## src/rtl/div_32by16_signed.sv

```systemverilog
// Sequential 32-by-16 signed divider: restoring radix-2 on magnitudes, one quotient
// bit per clock, sign correction and signed-overflow detection in the final state.
module div_32by16_signed (
    input  logic        clk,
    input  logic        rst,
    input  logic        load,
    input  logic [31:0] dvd,
    input  logic [15:0] dvs,
    output logic [15:0] quot,
    output logic [15:0] rem,
    output logic        ovf,
    output logic        busy,
    output logic        done
);

    localparam logic [1:0] S_IDLE  = 2'd0;
    localparam logic [1:0] S_CHECK = 2'd1;
    localparam logic [1:0] S_ITER  = 2'd2;
    localparam logic [1:0] S_FIN   = 2'd3;

    logic [1:0]  state_q, state_d;
    logic        sq_q, sq_d;
    logic        sr_q, sr_d;
    logic        err_q, err_d;
    logic [31:0] ad_q, ad_d;
    logic [15:0] av_q, av_d;
    logic [15:0] prem_q, prem_d;
    logic [15:0] uq_q, uq_d;
    logic [3:0]  cnt_q, cnt_d;
    logic [15:0] quot_q, quot_d;
    logic [15:0] rem_q, rem_d;
    logic        ovf_q, ovf_d;
    logic        done_q, done_d;

    // The remainder stays below av (<= 0x8000), so 16 bits hold it between
    // iterations; the 17-bit working value only exists during the trial subtract.
    logic [16:0] shifted;
    logic [16:0] trial;
    logic        fin_ovf;

    always_comb begin
        shifted = {prem_q, ad_q[4'd15 - cnt_q]};
        trial   = shifted - {1'b0, av_q};
        fin_ovf = err_q | (~sq_q & uq_q[15]) | (sq_q & (uq_q > 16'h8000));
    end

    always_comb begin
        state_d = state_q;
        sq_d    = sq_q;
        sr_d    = sr_q;
        err_d   = err_q;
        ad_d    = ad_q;
        av_d    = av_q;
        prem_d  = prem_q;
        uq_d    = uq_q;
        cnt_d   = cnt_q;
        quot_d  = quot_q;
        rem_d   = rem_q;
        ovf_d   = ovf_q;
        done_d  = 1'b0;

        case (state_q)
            S_IDLE: begin
                if (load) begin
                    sq_d    = dvd[31] ^ dvs[15];
                    sr_d    = dvd[31];
                    ad_d    = dvd[31] ? -dvd : dvd;
                    av_d    = dvs[15] ? -dvs : dvs;
                    state_d = S_CHECK;
                end
            end
            S_CHECK: begin
                if ((av_q == 16'd0) || (ad_q[31:16] >= av_q)) begin
                    err_d   = 1'b1;
                    state_d = S_FIN;
                end else begin
                    err_d   = 1'b0;
                    prem_d  = ad_q[31:16];
                    uq_d    = '0;
                    cnt_d   = '0;
                    state_d = S_ITER;
                end
            end
            S_ITER: begin
                // trial[16] set means the subtraction went negative: restore.
                prem_d = trial[16] ? shifted[15:0] : trial[15:0];
                uq_d   = {uq_q[14:0], ~trial[16]};
                cnt_d  = cnt_q + 4'd1;
                if (cnt_q == 4'd15) begin
                    state_d = S_FIN;
                end
            end
            default: begin
                if (fin_ovf) begin
                    quot_d = '0;
                    rem_d  = '0;
                end else begin
                    quot_d = sq_q ? -uq_q : uq_q;
                    rem_d  = sr_q ? -prem_q : prem_q;
                end
                ovf_d   = fin_ovf;
                done_d  = 1'b1;
                state_d = S_IDLE;
            end
        endcase
    end

    always_ff @(posedge clk or posedge rst) begin
        if (rst) begin
            state_q <= S_IDLE;
            sq_q    <= 1'b0;
            sr_q    <= 1'b0;
            err_q   <= 1'b0;
            ad_q    <= '0;
            av_q    <= '0;
            prem_q  <= '0;
            uq_q    <= '0;
            cnt_q   <= '0;
            quot_q  <= '0;
            rem_q   <= '0;
            ovf_q   <= 1'b0;
            done_q  <= 1'b0;
        end else begin
            state_q <= state_d;
            sq_q    <= sq_d;
            sr_q    <= sr_d;
            err_q   <= err_d;
            ad_q    <= ad_d;
            av_q    <= av_d;
            prem_q  <= prem_d;
            uq_q    <= uq_d;
            cnt_q   <= cnt_d;
            quot_q  <= quot_d;
            rem_q   <= rem_d;
            ovf_q   <= ovf_d;
            done_q  <= done_d;
        end
    end

    assign quot = quot_q;
    assign rem  = rem_q;
    assign ovf  = ovf_q;
    assign done = done_q;
    assign busy = (state_q != S_IDLE);

endmodule

```

## config.mk

```make
export PLATFORM = ihp-sg13g2
export DESIGN_NAME = div_32by16_signed
export DESIGN_NICKNAME = d
export VERILOG_FILES = /design/src/rtl/div_32by16_signed.sv
export SDC_FILE = /design/constraint.sdc
export NUM_CORES = 1
export LEC_CHECK = 0
export BUFFER_PORTS_ARGS = -buffer_cell sg13g2_buf_2
export CAP_MARGIN = 20
export CORE_AREA = 30 30 213 261
export DETAILED_ROUTE_END_ITERATION = 6
export DIE_AREA = 0 0 243 291
export SYNTH_ARGS = -nofsm -noshare
export SYNTH_HDL_FRONTEND = slang
export SYNTH_SLANG_ARGS = --single-unit
```

## constraint.sdc

```tcl
create_clock -name clk -period 5.2 [get_ports clk]
set_clock_uncertainty 0.15 [all_clocks]
set_input_delay 0.52 -clock clk [delete_from_list [all_inputs] [get_ports clk]]
set_output_delay 0.52 -clock clk [all_outputs]
set_load 0.05 [all_outputs]
```

==> results of run 1 <==
[synth_stat cells, types with 3 or more instances]
| library cell | number | area (µm²) |
|---|---|---|
| a21oi_1 | 32 | 290 |
| a221oi_1 | 16 | 232 |
| mux2_1 | 19 | 345 |
| nand2_1 | 138 | 1000 |
| buf_4 | 9 | 131 |
| xnor2_1 | 49 | 711 |
| nor3_1 | 26 | 236 |
| nand4_1 | 8 | 87.1 |
| nand3_1 | 14 | 127 |
| or2_1 | 11 | 99.8 |
| nand3b_1 | 13 | 165 |
| buf_2 | 17 | 154 |
| xor2_1 | 50 | 726 |
| and3_1 | 5 | 63.5 |
| nor2_1 | 64 | 464 |
| and2_1 | 9 | 81.6 |
| nor2_2 | 3 | 32.7 |
| buf_8 | 5 | 118 |
| inv_1 | 38 | 207 |
| nand2b_1 | 32 | 290 |
| dfrbpq_1 | 123 | 6030 |
| nor4_1 | 7 | 76.2 |
| nor4_2 | 4 | 87.1 |
| or4_1 | 11 | 160 |
| a22oi_1 | 12 | 130 |
| nor2b_1 | 31 | 281 |
| or3_1 | 5 | 63.5 |
| buf_1 | 53 | 385 |
| a21o_1 | 7 | 88.9 |
| o21ai_1 | 147 | 1330 |
[routing by layer]
layer,global-route usage,part of all wire,wire (µm),up-vias
Metal1,-,-,-,3621
Metal2,0.126,0.51,14800,2962
Metal3,0.0927,0.47,13500,99
Metal4,0.00140,0.022,625,0
Metal5,0,0,0,-
[through the flow]
stage                     power, µW  hold WS [ns]  std cells  setup slack, ns  utilization
after global placement         4110         0.121       1051             2.67        0.356
after detailed placement       4150         0.126       1051             2.63        0.356
final                          5430         0.127       1105             2.58        0.392
after CTS                      5450         0.133       1105             2.66        0.392
after global routing           5770         0.143       1105             2.36        0.392
after floorplan                3760         0.112        968             2.22            -
[cell usage in the layout (no fill, tap or decap), drive strengths merged]
cell type / netlist / routed
a21o: 8 / 8
a21oi: 34 / 34
a221oi: 16 / 16
a22oi: 12 / 12
and2: 9 / 9
and3: 5 / 5
and4: 1 / 1
buf: 84 / 216
dfrbpq: 123 / 123
inv: 38 / 43
mux2: 19 / 19
mux4: 2 / 2
nand2: 138 / 138
nand2b: 33 / 33
nand3: 14 / 14
nand3b: 13 / 13
nand4: 8 / 8
nor2: 67 / 67
nor2b: 33 / 33
nor3: 27 / 27
nor4: 11 / 11
o21ai: 147 / 147
or2: 11 / 11
or3: 5 / 5
or4: 11 / 11
xnor2: 49 / 49
xor2: 50 / 50
[sequential cells by signal, indices dropped and copies added, names as in the netlist]
| name | flops |
|---|---|
| state_q | 2 |
| uq_q | 16 |
| err_q | 1 |
| ad_q | 32 |
| sq_q | 1 |
| rem | 16 |
| prem_q | 16 |
| done | 1 |
| av_q | 16 |
| ovf | 1 |
| sr_q | 1 |
| quot | 16 |
| cnt_q | 4 |
[worst max-delay path, cell delays in order, from the launching register on]
cell,delay [ns]
dfrbpq_1,0.24
nor2b_1,0.11
or4_1,0.23
a21o_2,0.18
a221oi_1,0.28
a22oi_1,0.26
o21ai_1,0.15
nand4_1,0.31
nor2_2,0.27
mux2_1,0.21
o21ai_1,0.10
[cell families after synthesis]
kind of cell	share of synthesized area
AOI/OAI and AO/OA	0.147
muxes	0.0293
and+or+nand+nor	0.236
buffers and inverters	0.0691
DFF	0.419
xor gates and xnor gates	0.0999
[worst paths after layout]
| check | start | end | cells past startpoint |
|---|---|---|---|
| worst max-delay path | prem_q[1] | prem_q[0] | 10 |
| worst min-delay path | quot[9] | quot[9] | 2 |
| worst max register to register | prem_q[1] | prem_q[0] | 10 |
| worst min register to register | quot[9] | quot[9] | 2 |
| max in group asynchronous | rst | ad_q[9] | 7 |
| min in group asynchronous | rst | uq_q[14] | 2 |
[power by group through the flow]
stage,Sequential [µW],Combinational [µW],Clock (µW)
5_1_grt,2160,2260,1350
3_3_place_gp,2120,1990,0
3_5_place_dp,2130,2020,0
2_1_floorplan,2100,1660,0
6_report,2110,2040,1280
4_1_cts,2120,2040,1300
[final cells by class]
cell class	instances	area, µm²	share of cell area
clock buffer	49	1500	0.0912
clock inverter	5	27.2	0.00165
sequential	123	6030	0.365
timing repair buffer	167	1370	0.0828
inverter	38	207	0.0125
multi-input combinational	723	7360	0.446
==> impl_metrics.json, run 1 <==
{
  "status": "finished, violations left",
  "violations": "fanout limit",
  "yosysUniqueCellTypes": 37,
  "initial_core_util": 0.342,
  "cp.required_ns": 5.28,
  "power_frac_seq": 0.389,
  "layout_min_cycle_time_ns": 2.62,
  "timing.fmax_mhz": 382,
  "relSlewSlack": 0.869,
  "drc": 0,
  "seq_area_frac_synth": 0.419,
  "dp_hpwl_mm": 22.9,
  "fin_crit_sh": 0.504,
  "antenna_found_initial": 0,
  "p_leak_uw": 1.70,
  "grt_pass1_vias": 6852,
  "final.setup.tns_ns": 0,
  "drive_gt1_frac": 0.134,
  "cts_tree": "built",
  "wire_per_inst_um": 26.1,
  "vias": 6682,
  "syn_inst": 968,
  "portBuffers": 85,
  "diodes": 0,
  "numCtsBuffers": 49,
  "syn_nets": 1019,
  "clockBufferDepth": 3,
  "cp-end-kind": "flip-flop",
  "syn_area_um2": 14400,
  "wl_mm": 28.9,
  "finish.instance_area_um2": 16500,
  "rows": 61,
  "p_int_uw": 3600,
  "switching_share": 0.337,
  "drt.antenna.violating_nets": 0,
  "path_class": "flip-flop to flip-flop",
  "holdBufCountCts": 0,
  "die_h_um": 291,
  "slew_violations": 0,
  "power.share.combinational": 0.375,
  "switchingPower_uw": 1830,
  "finalSetupViolations": 0,
  "drv_fanout": 1,
  "postCtsSetupRepairBufs": 0,
  "htreeDepth": 5,
  "synth_warnings": 1,
  "die_x_um": 243,
  "path_clk_slew_ns": 0.03,
  "worstPathArrival_ns": 2.70,
  "cap_violations": 0,
  "grt.total_usage": 0.0542,
  "grt_max_degree": 17,
  "rsz0062_at_grt": "no",
  "grt_pass1_wl_mm": 44.5,
  "nFillCells": 2646,
  "cts_root_buffer": "buf_8",
  "worst_skew_pair.late_latency_ns": 0.37,
  "syn2layout_area_growth_pct": 14.7,
  "nets": 1153,
  "placed_area_um2": 15000,
  "cts_sinks": 123,
  "hold_class": "flip-flop to flip-flop",
  "core_area_um2": 42100,
  "power_density_nw_per_um2": 329,
  "routabilityCongestion": 0.518,
  "cp_max_fo": 8,
  "tightest_slew_ns": 0.329,
  "ios": 86,
  "grt_remaining_overflow": 0,
  "taps": 0,
  "rrSetupSlack_ns": 2.58,
  "p_clk_frac": 0.236,
  "crit_path_start_kind": "flip-flop",
  "viasPerCell": 6.05,
  "avgSynthCellArea_um2": 14.9,
  "drt_first_pass_iters": 4,
  "ir_drop_v": 0.00324,
  "hold_viol": 0,
  "dieArea_um2": 70700,
  "ctsResizeCount": 0,
  "dr.first_iter.drc_count": 320,
  "ys_ff_latch": 123,
  "synth_top_flop_cell": "dfrbpq_1"
}
Power figures use the tool's default switching activity.
==> run 2: changes to the inputs <==
==> constraint.sdc (replaced) <==
create_clock -name clk -period 2.7 [get_ports clk]
set_clock_uncertainty 0.15 [all_clocks]
set_input_delay 0.27 -clock clk [delete_from_list [all_inputs] [get_ports clk]]
set_output_delay 0.27 -clock clk [all_outputs]
set_load 0.05 [all_outputs]
==> run 2 against run 1 <==
- the flow still finishes with violations (fanout limit)
- wire length up 1.9%
- via count up 5.5%
- clock power grew 91%
- global-route usage rose by 0.17 points
- core utilization rose by 1.6 points
- worst hold slack got worse by 0.11 ns
- critical path depth is 2 higher
- largest cell class unchanged
==> impl_metrics.json, run 2 (same netlist as run 1, synthesis figures left out) <==
{
  "die_h_um": 291,
  "p_int_uw": 6970,
  "wl_metal2_mm": 14.9,
  "p_leak_uw": 1.66,
  "grt_pass1_vias": 7066,
  "numCtsBuffers": 49,
  "viasPerCell": 6.14,
  "routabilityCongestion": 0.514,
  "hold_class": "input port to flip-flop",
  "die_x_um": 243,
  "path_class": "flip-flop to flip-flop",
  "grt_pass1_wl_mm": 46.1,
  "wl_metal4_um": 814,
  "power.share.combinational": 0.380,
  "core_area_um2": 42100,
  "slew_violations": 0,
  "worst_skew_pair.late_latency_ns": 0.37,
  "fin_crit_sh": 0.921,
  "power_frac_seq": 0.387,
  "worstSetupPathDepth": 12,
  "timing.fmax_mhz": 402,
  "rows": 61,
  "rsz0062_at_grt": "no",
  "clockBufferDepth": 3,
  "cts_sinks": 123,
  "wl_mm": 29.4,
  "rrSetupSlack_ns": 0.21,
  "layout_min_cycle_time_ns": 2.49,
  "drt.antenna.violating_nets": 0,
  "finalSetupViolations": 0,
  "crit_chain": "nor2b_1 -> or4_1 -> a21o_2 -> a221oi_1 -> a22oi_1 -> o21ai_1 -> nand4_1 -> buf_1 -> buf_1 -> o21ai_1 -> xor2_1 -> a21oi_1",
  "antenna_found_initial": 0,
  "critical_path.slowest_cell": "a221oi_1",
  "r2r-start": "prem_q[1]",
  "tightest_slew_ns": 0.390,
  "p_clk_frac": 0.233,
  "vias": 7049,
  "cp-end-kind": "flip-flop",
  "taps": 0,
  "initial_core_util": 0.342,
  "switchingPower_uw": 3540,
  "critPathMaxStageDelay_ns": 0.25,
  "status": "finished, violations left",
  "cts_tree": "built",
  "dp_hpwl_mm": 23.3,
  "dieArea_um2": 70700,
  "grt_remaining_overflow": 0,
  "switching_share": 0.337,
  "drv_fanout": 1,
  "cp.required_ns": 2.79,
  "drc": 0,
  "grt.total_usage": 0.0559,
  "hold_viol": 0,
  "path_clk_slew_ns": 0.02,
  "power_density_nw_per_um2": 612,
  "violations": "fanout limit",
  "reg2reg_to": "prem_q[10]",
  "crit_start": "prem_q[1]",
  "drt_first_pass_iters": 4,
  "ir_drop_v": 0.00836,
  "relSlewSlack": 0.844,
  "utilization": 0.408,
  "cap_violations": 0,
  "cp_top_family": "compound AO/OA/AOI/OAI gates",
  "endpoint": "prem_q[10]",
  "regMostFlops": "ad_q",
  "htreeDepth": 5,
  "crit_buf_inv": 2,
  "worstPathArrival_ns": 2.58,
  "drive_gt1_frac": 0.132,
  "cp_max_fo": 8,
  "dr_wl_metal3_mm": 13.6,
  "layout_common_cells": "o21ai_1 (147), nand2_1 (138), dfrbpq_1 (123)",
  "final.setup.tns_ns": 0,
  "diodes": 0,
  "syn2layout_area_growth_pct": 19.3,
  "mostFrequentLayoutCell": "o21ai_1",
  "portBuffers": 85,
  "cts_root_buffer": "buf_8",
  "crit_path_start_kind": "flip-flop",
  "largest_register_ffs": 32,
  "reg2regPathDepth": 12,
  "grt_max_degree": 17,
  "wire_per_inst_um": 25.6,
  "nets": 1196,
  "ctsResizeCount": 0,
  "ios": 86,
  "dr.first_iter.drc_count": 381
}
## run 2: changes by cell type in the layout (fill, tap and decap cells not counted), sizes merged
| cell | previous run | this run |
|---|---|---|
| buf | 216 | 220 |
| dlygate4sd3 | 0 | 39 |
## run 2: final cells by class
class                      count  area (µm²)
clock inverter                 5        27.2
inverter                      38         209
clock buffer                  49        1500
fill                        2612       24900
sequential                   123        6030
timing repair buffer         210        2040
multi-input combinational    723        7360
## run 2: metal layers
layer,vias up,GRT usage,part of all wire
Metal1,3713,-,-
Metal2,3196,0.132,0.51
Metal3,135,0.0939,0.46
Metal4,5,0.000609,0.028
Metal5,-,0,0.00085
## run 2: worst min-delay path by stage
stage | start | cells past startpoint | slack, ns | endpoint
3_3_place_gp | quot[8] | 2 | 0.12 | quot[8]
2_1_floorplan | ad_q[6] | 2 | 0.11 | ad_q[6]
4_1_cts | dvd[28] | 3 | 0.002 | ad_q[28]
6_report | dvs[7] | 3 | 0.01 | av_q[7]
3_5_place_dp | quot[7] | 2 | 0.12 | quot[7]
5_1_grt | dvd[29] | 3 | 0.01 | ad_q[29]
## run 2: timing repair
item / in CTS / in global routing
hold endpoints to repair: 40 / 0
hold buffers: 39 / 0
setup buffers: 0 / 0
## run 2: stage by stage
step / instances / cell area, µm² / setup WS (ns) / total power [µW] / hold WS, ns
after detailed placement: 1055 / 15000 / 0.222 / 8020 / 0.125
final: 1148 / 17200 / 0.212 / 10500 / 0.0125
after CTS: 1148 / 17200 / 0.221 / 10500 / 0.00165
after floorplan: 968 / 14400 / 0.694 / 7230 / 0.112
after global placement: 1055 / 15000 / 0.272 / 7960 / 0.121
after global routing: 1148 / 17200 / 0.00523 / 11200 / 0.0120
## run 2: worst reg2reg max path, stage delays in order (launching register included)
cell and delay (ns):
dfrbpq_1 0.24, nor2b_1 0.12, or4_1 0.22, a21o_2 0.17
a221oi_1 0.25, a22oi_1 0.25, o21ai_1 0.14, nand4_1 0.16
buf_1 0.15, buf_1 0.18, o21ai_1 0.15, xor2_1 0.13
a21oi_1 0.07
## run 2: power by group through the flow
stage / sequential (µW) / combinational, µW / clock, µW
2_1_floorplan: 4040 / 3200 / 0
3_3_place_gp: 4070 / 3890 / 0
3_5_place_dp: 4090 / 3940 / 0
4_1_cts: 4070 / 3990 / 2480
5_1_grt: 4160 / 4430 / 2580
6_report: 4070 / 3990 / 2450
==> run 3: changes to the inputs <==
--- a/config.mk
+++ b/config.mk
@@ -10,6 +10,7 @@
 export CORE_AREA = 30 30 213 261
 export DETAILED_ROUTE_END_ITERATION = 6
 export DIE_AREA = 0 0 243 291
+export MAX_ROUTING_LAYER = Metal4
 export SYNTH_ARGS = -nofsm -noshare
 export SYNTH_HDL_FRONTEND = slang
 export SYNTH_SLANG_ARGS = --single-unit
==> run 3 against run 2 <==
- the run still ends with fanout limit unresolved
- design area unchanged
- critical path depth unchanged
- clock power about the same
- wire length up 0.25%
- core utilization unchanged
- via count about the same
- final cell count unchanged
- first-iteration DRC count down 5.8%
- fmax down 0.54%
- non-clock buffer count unchanged
- global-route usage up 2.1 points
- worst setup slack worse by 0.013 ns
- largest cell class unchanged
==> impl_metrics.json, run 3 (same netlist as run 1, synthesis figures left out) <==
{
  "cts_root_buffer": "buf_8",
  "path_clk_slew_ns": 0.02,
  "dp_hpwl_mm": 23.3,
  "antenna_found_initial": 0,
  "crit_path_start_kind": "flip-flop",
  "worstPathArrival_ns": 2.59,
  "grt_max_degree": 17,
  "core_area_um2": 42100,
  "mostFrequentLayoutCell": "o21ai_1",
  "syn2layout_area_growth_pct": 19.3,
  "clockBufferDepth": 3,
  "p_leak_uw": 1.66,
  "fin_crit_sh": 0.926,
  "ctsResizeCount": 0,
  "tightest_slew_ns": 0.385,
  "layout_common_cells": "o21ai_1 (147), nand2_1 (138), dfrbpq_1 (123)",
  "grt_pass1_wl_mm": 46.2,
  "report.power.total_uw": 10500,
  "dieArea_um2": 70700,
  "initial_core_util": 0.342,
  "die_x_um": 243,
  "grt_pass1_vias": 7108,
  "finalSetupViolations": 0,
  "dr.first_iter.drc_count": 359,
  "drv_fanout": 1,
  "taps": 0,
  "holdBufCountCts": 39,
  "grt.total_usage": 0.0770,
  "wl_mm": 29.5,
  "portBuffers": 85,
  "hold_viol": 0,
  "htreeDepth": 5,
  "largest_register_ffs": 32,
  "wire_per_inst_um": 25.7,
  "crit_buf_inv": 2,
  "ios": 86,
  "drc": 0,
  "path_class": "flip-flop to flip-flop",
  "drt.antenna.violating_nets": 0,
  "slew_violations": 0,
  "grt_remaining_overflow": 0,
  "cap_violations": 0,
  "cp-end-kind": "flip-flop",
  "hold_class": "input port to flip-flop",
  "crit_chain": "nor2b_1 -> or4_1 -> a21o_2 -> a221oi_1 -> a22oi_1 -> o21ai_1 -> nand4_1 -> buf_1 -> buf_1 -> o21ai_1 -> xor2_1 -> a21oi_1",
  "cts_sinks": 123,
  "nets": 1196,
  "cts_tree": "built",
  "ir_drop_v": 0.00836,
  "relSlewSlack": 0.846,
  "finish.instance_area_um2": 17200,
  "cp.required_ns": 2.79,
  "die_h_um": 291,
  "viasPerCell": 6.14,
  "violations": "fanout limit",
  "vias": 7050,
  "cp_top_family": "compound AO/OA/AOI/OAI gates",
  "rows": 61,
  "placed_area_um2": 15000,
  "rsz0062_at_grt": "no",
  "regMostFlops": "ad_q",
  "cp_max_fo": 8,
  "critical_path.slowest_cell": "a221oi_1",
  "postCtsSetupRepairBufs": 0,
  "status": "finished, violations left",
  "drive_gt1_frac": 0.132,
  "nFillCells": 2612,
  "diodes": 0,
  "final.setup.tns_ns": 0,
  "routabilityCongestion": 0.638,
  "critPathMaxStageDelay_ns": 0.26,
  "layout_min_cycle_time_ns": 2.50,
  "worst_skew_pair.late_latency_ns": 0.37,
  "timing.fmax_mhz": 400,
  "numCtsBuffers": 49,
  "drt_first_pass_iters": 5,
  "power_density_nw_per_um2": 612
}
## run 3: cell counts in the layout (fill, tap and decap cells not counted)
No cell type changed its count.
## run 3: worst register-to-register path, delay by kind of cell, from the launching register on
kind            cells  stage delay, ns
xor+xnor            1            0.13
simple gates        3            0.50
compound gates      6            1.03
flops               1            0.24
buf+inv             2            0.33
## run 3: worst paths after layout
path                            from   endpoint  slack [ns]  depth (start not counted)
setup / recovery           prem_q[1]  prem_q[4]        0.20                         12
setup reg to reg           prem_q[1]  prem_q[4]        0.20                         12
min in group asynchronous        rst    quot[7]        0.04                          2
hold reg to reg              quot[9]    quot[9]        0.13                          2
max in group asynchronous        rst   uq_q[13]        1.67                          5
hold / removal                dvd[5]    ad_q[5]        0.02                          3
## run 3: area by class of cell
type	count	area (µm²)	area share
clock buffers	49	1500	0.0876
flip-flops and latches	123	6030	0.351
multi-input cells	723	7360	0.429
inverters	38	209	0.0122
repair buffers	210	2040	0.119
clock inverters	5	27.2	0.00159
## run 3: stage by stage
stage | hold slack (ns) | setup WS [ns] | cells | util
CTS | 0.00165 | 0.221 | 1148 | 0.408
global route | 0.0122 | 0.00589 | 1148 | 0.408
finish | 0.0245 | 0.199 | 1148 | 0.408
global placement | 0.121 | 0.272 | 1055 | 0.357
detailed placement | 0.125 | 0.222 | 1055 | 0.357
floorplan | 0.112 | 0.694 | 968 | -
## run 3: layer usage
layer | GRT usage | up-vias | wire length (µm)
Metal3 | 0.0941 | 128 | 13700
Metal1 | - | 3711 | -
Metal5 | - | - | 0
Metal2 | 0.132 | 3211 | 15000
Metal4 | 0.000609 | 0 | 777
## run 3: power breakdown
| group | internal, µW | switching [µW] | total (µW) |
|---|---|---|---|
| clock | 1760 | 696 | 2460 |
| combinational | 1660 | 2330 | 3990 |
| sequential | 3550 | 516 | 4070 |
| total | 6970 | 3540 | 10500 |
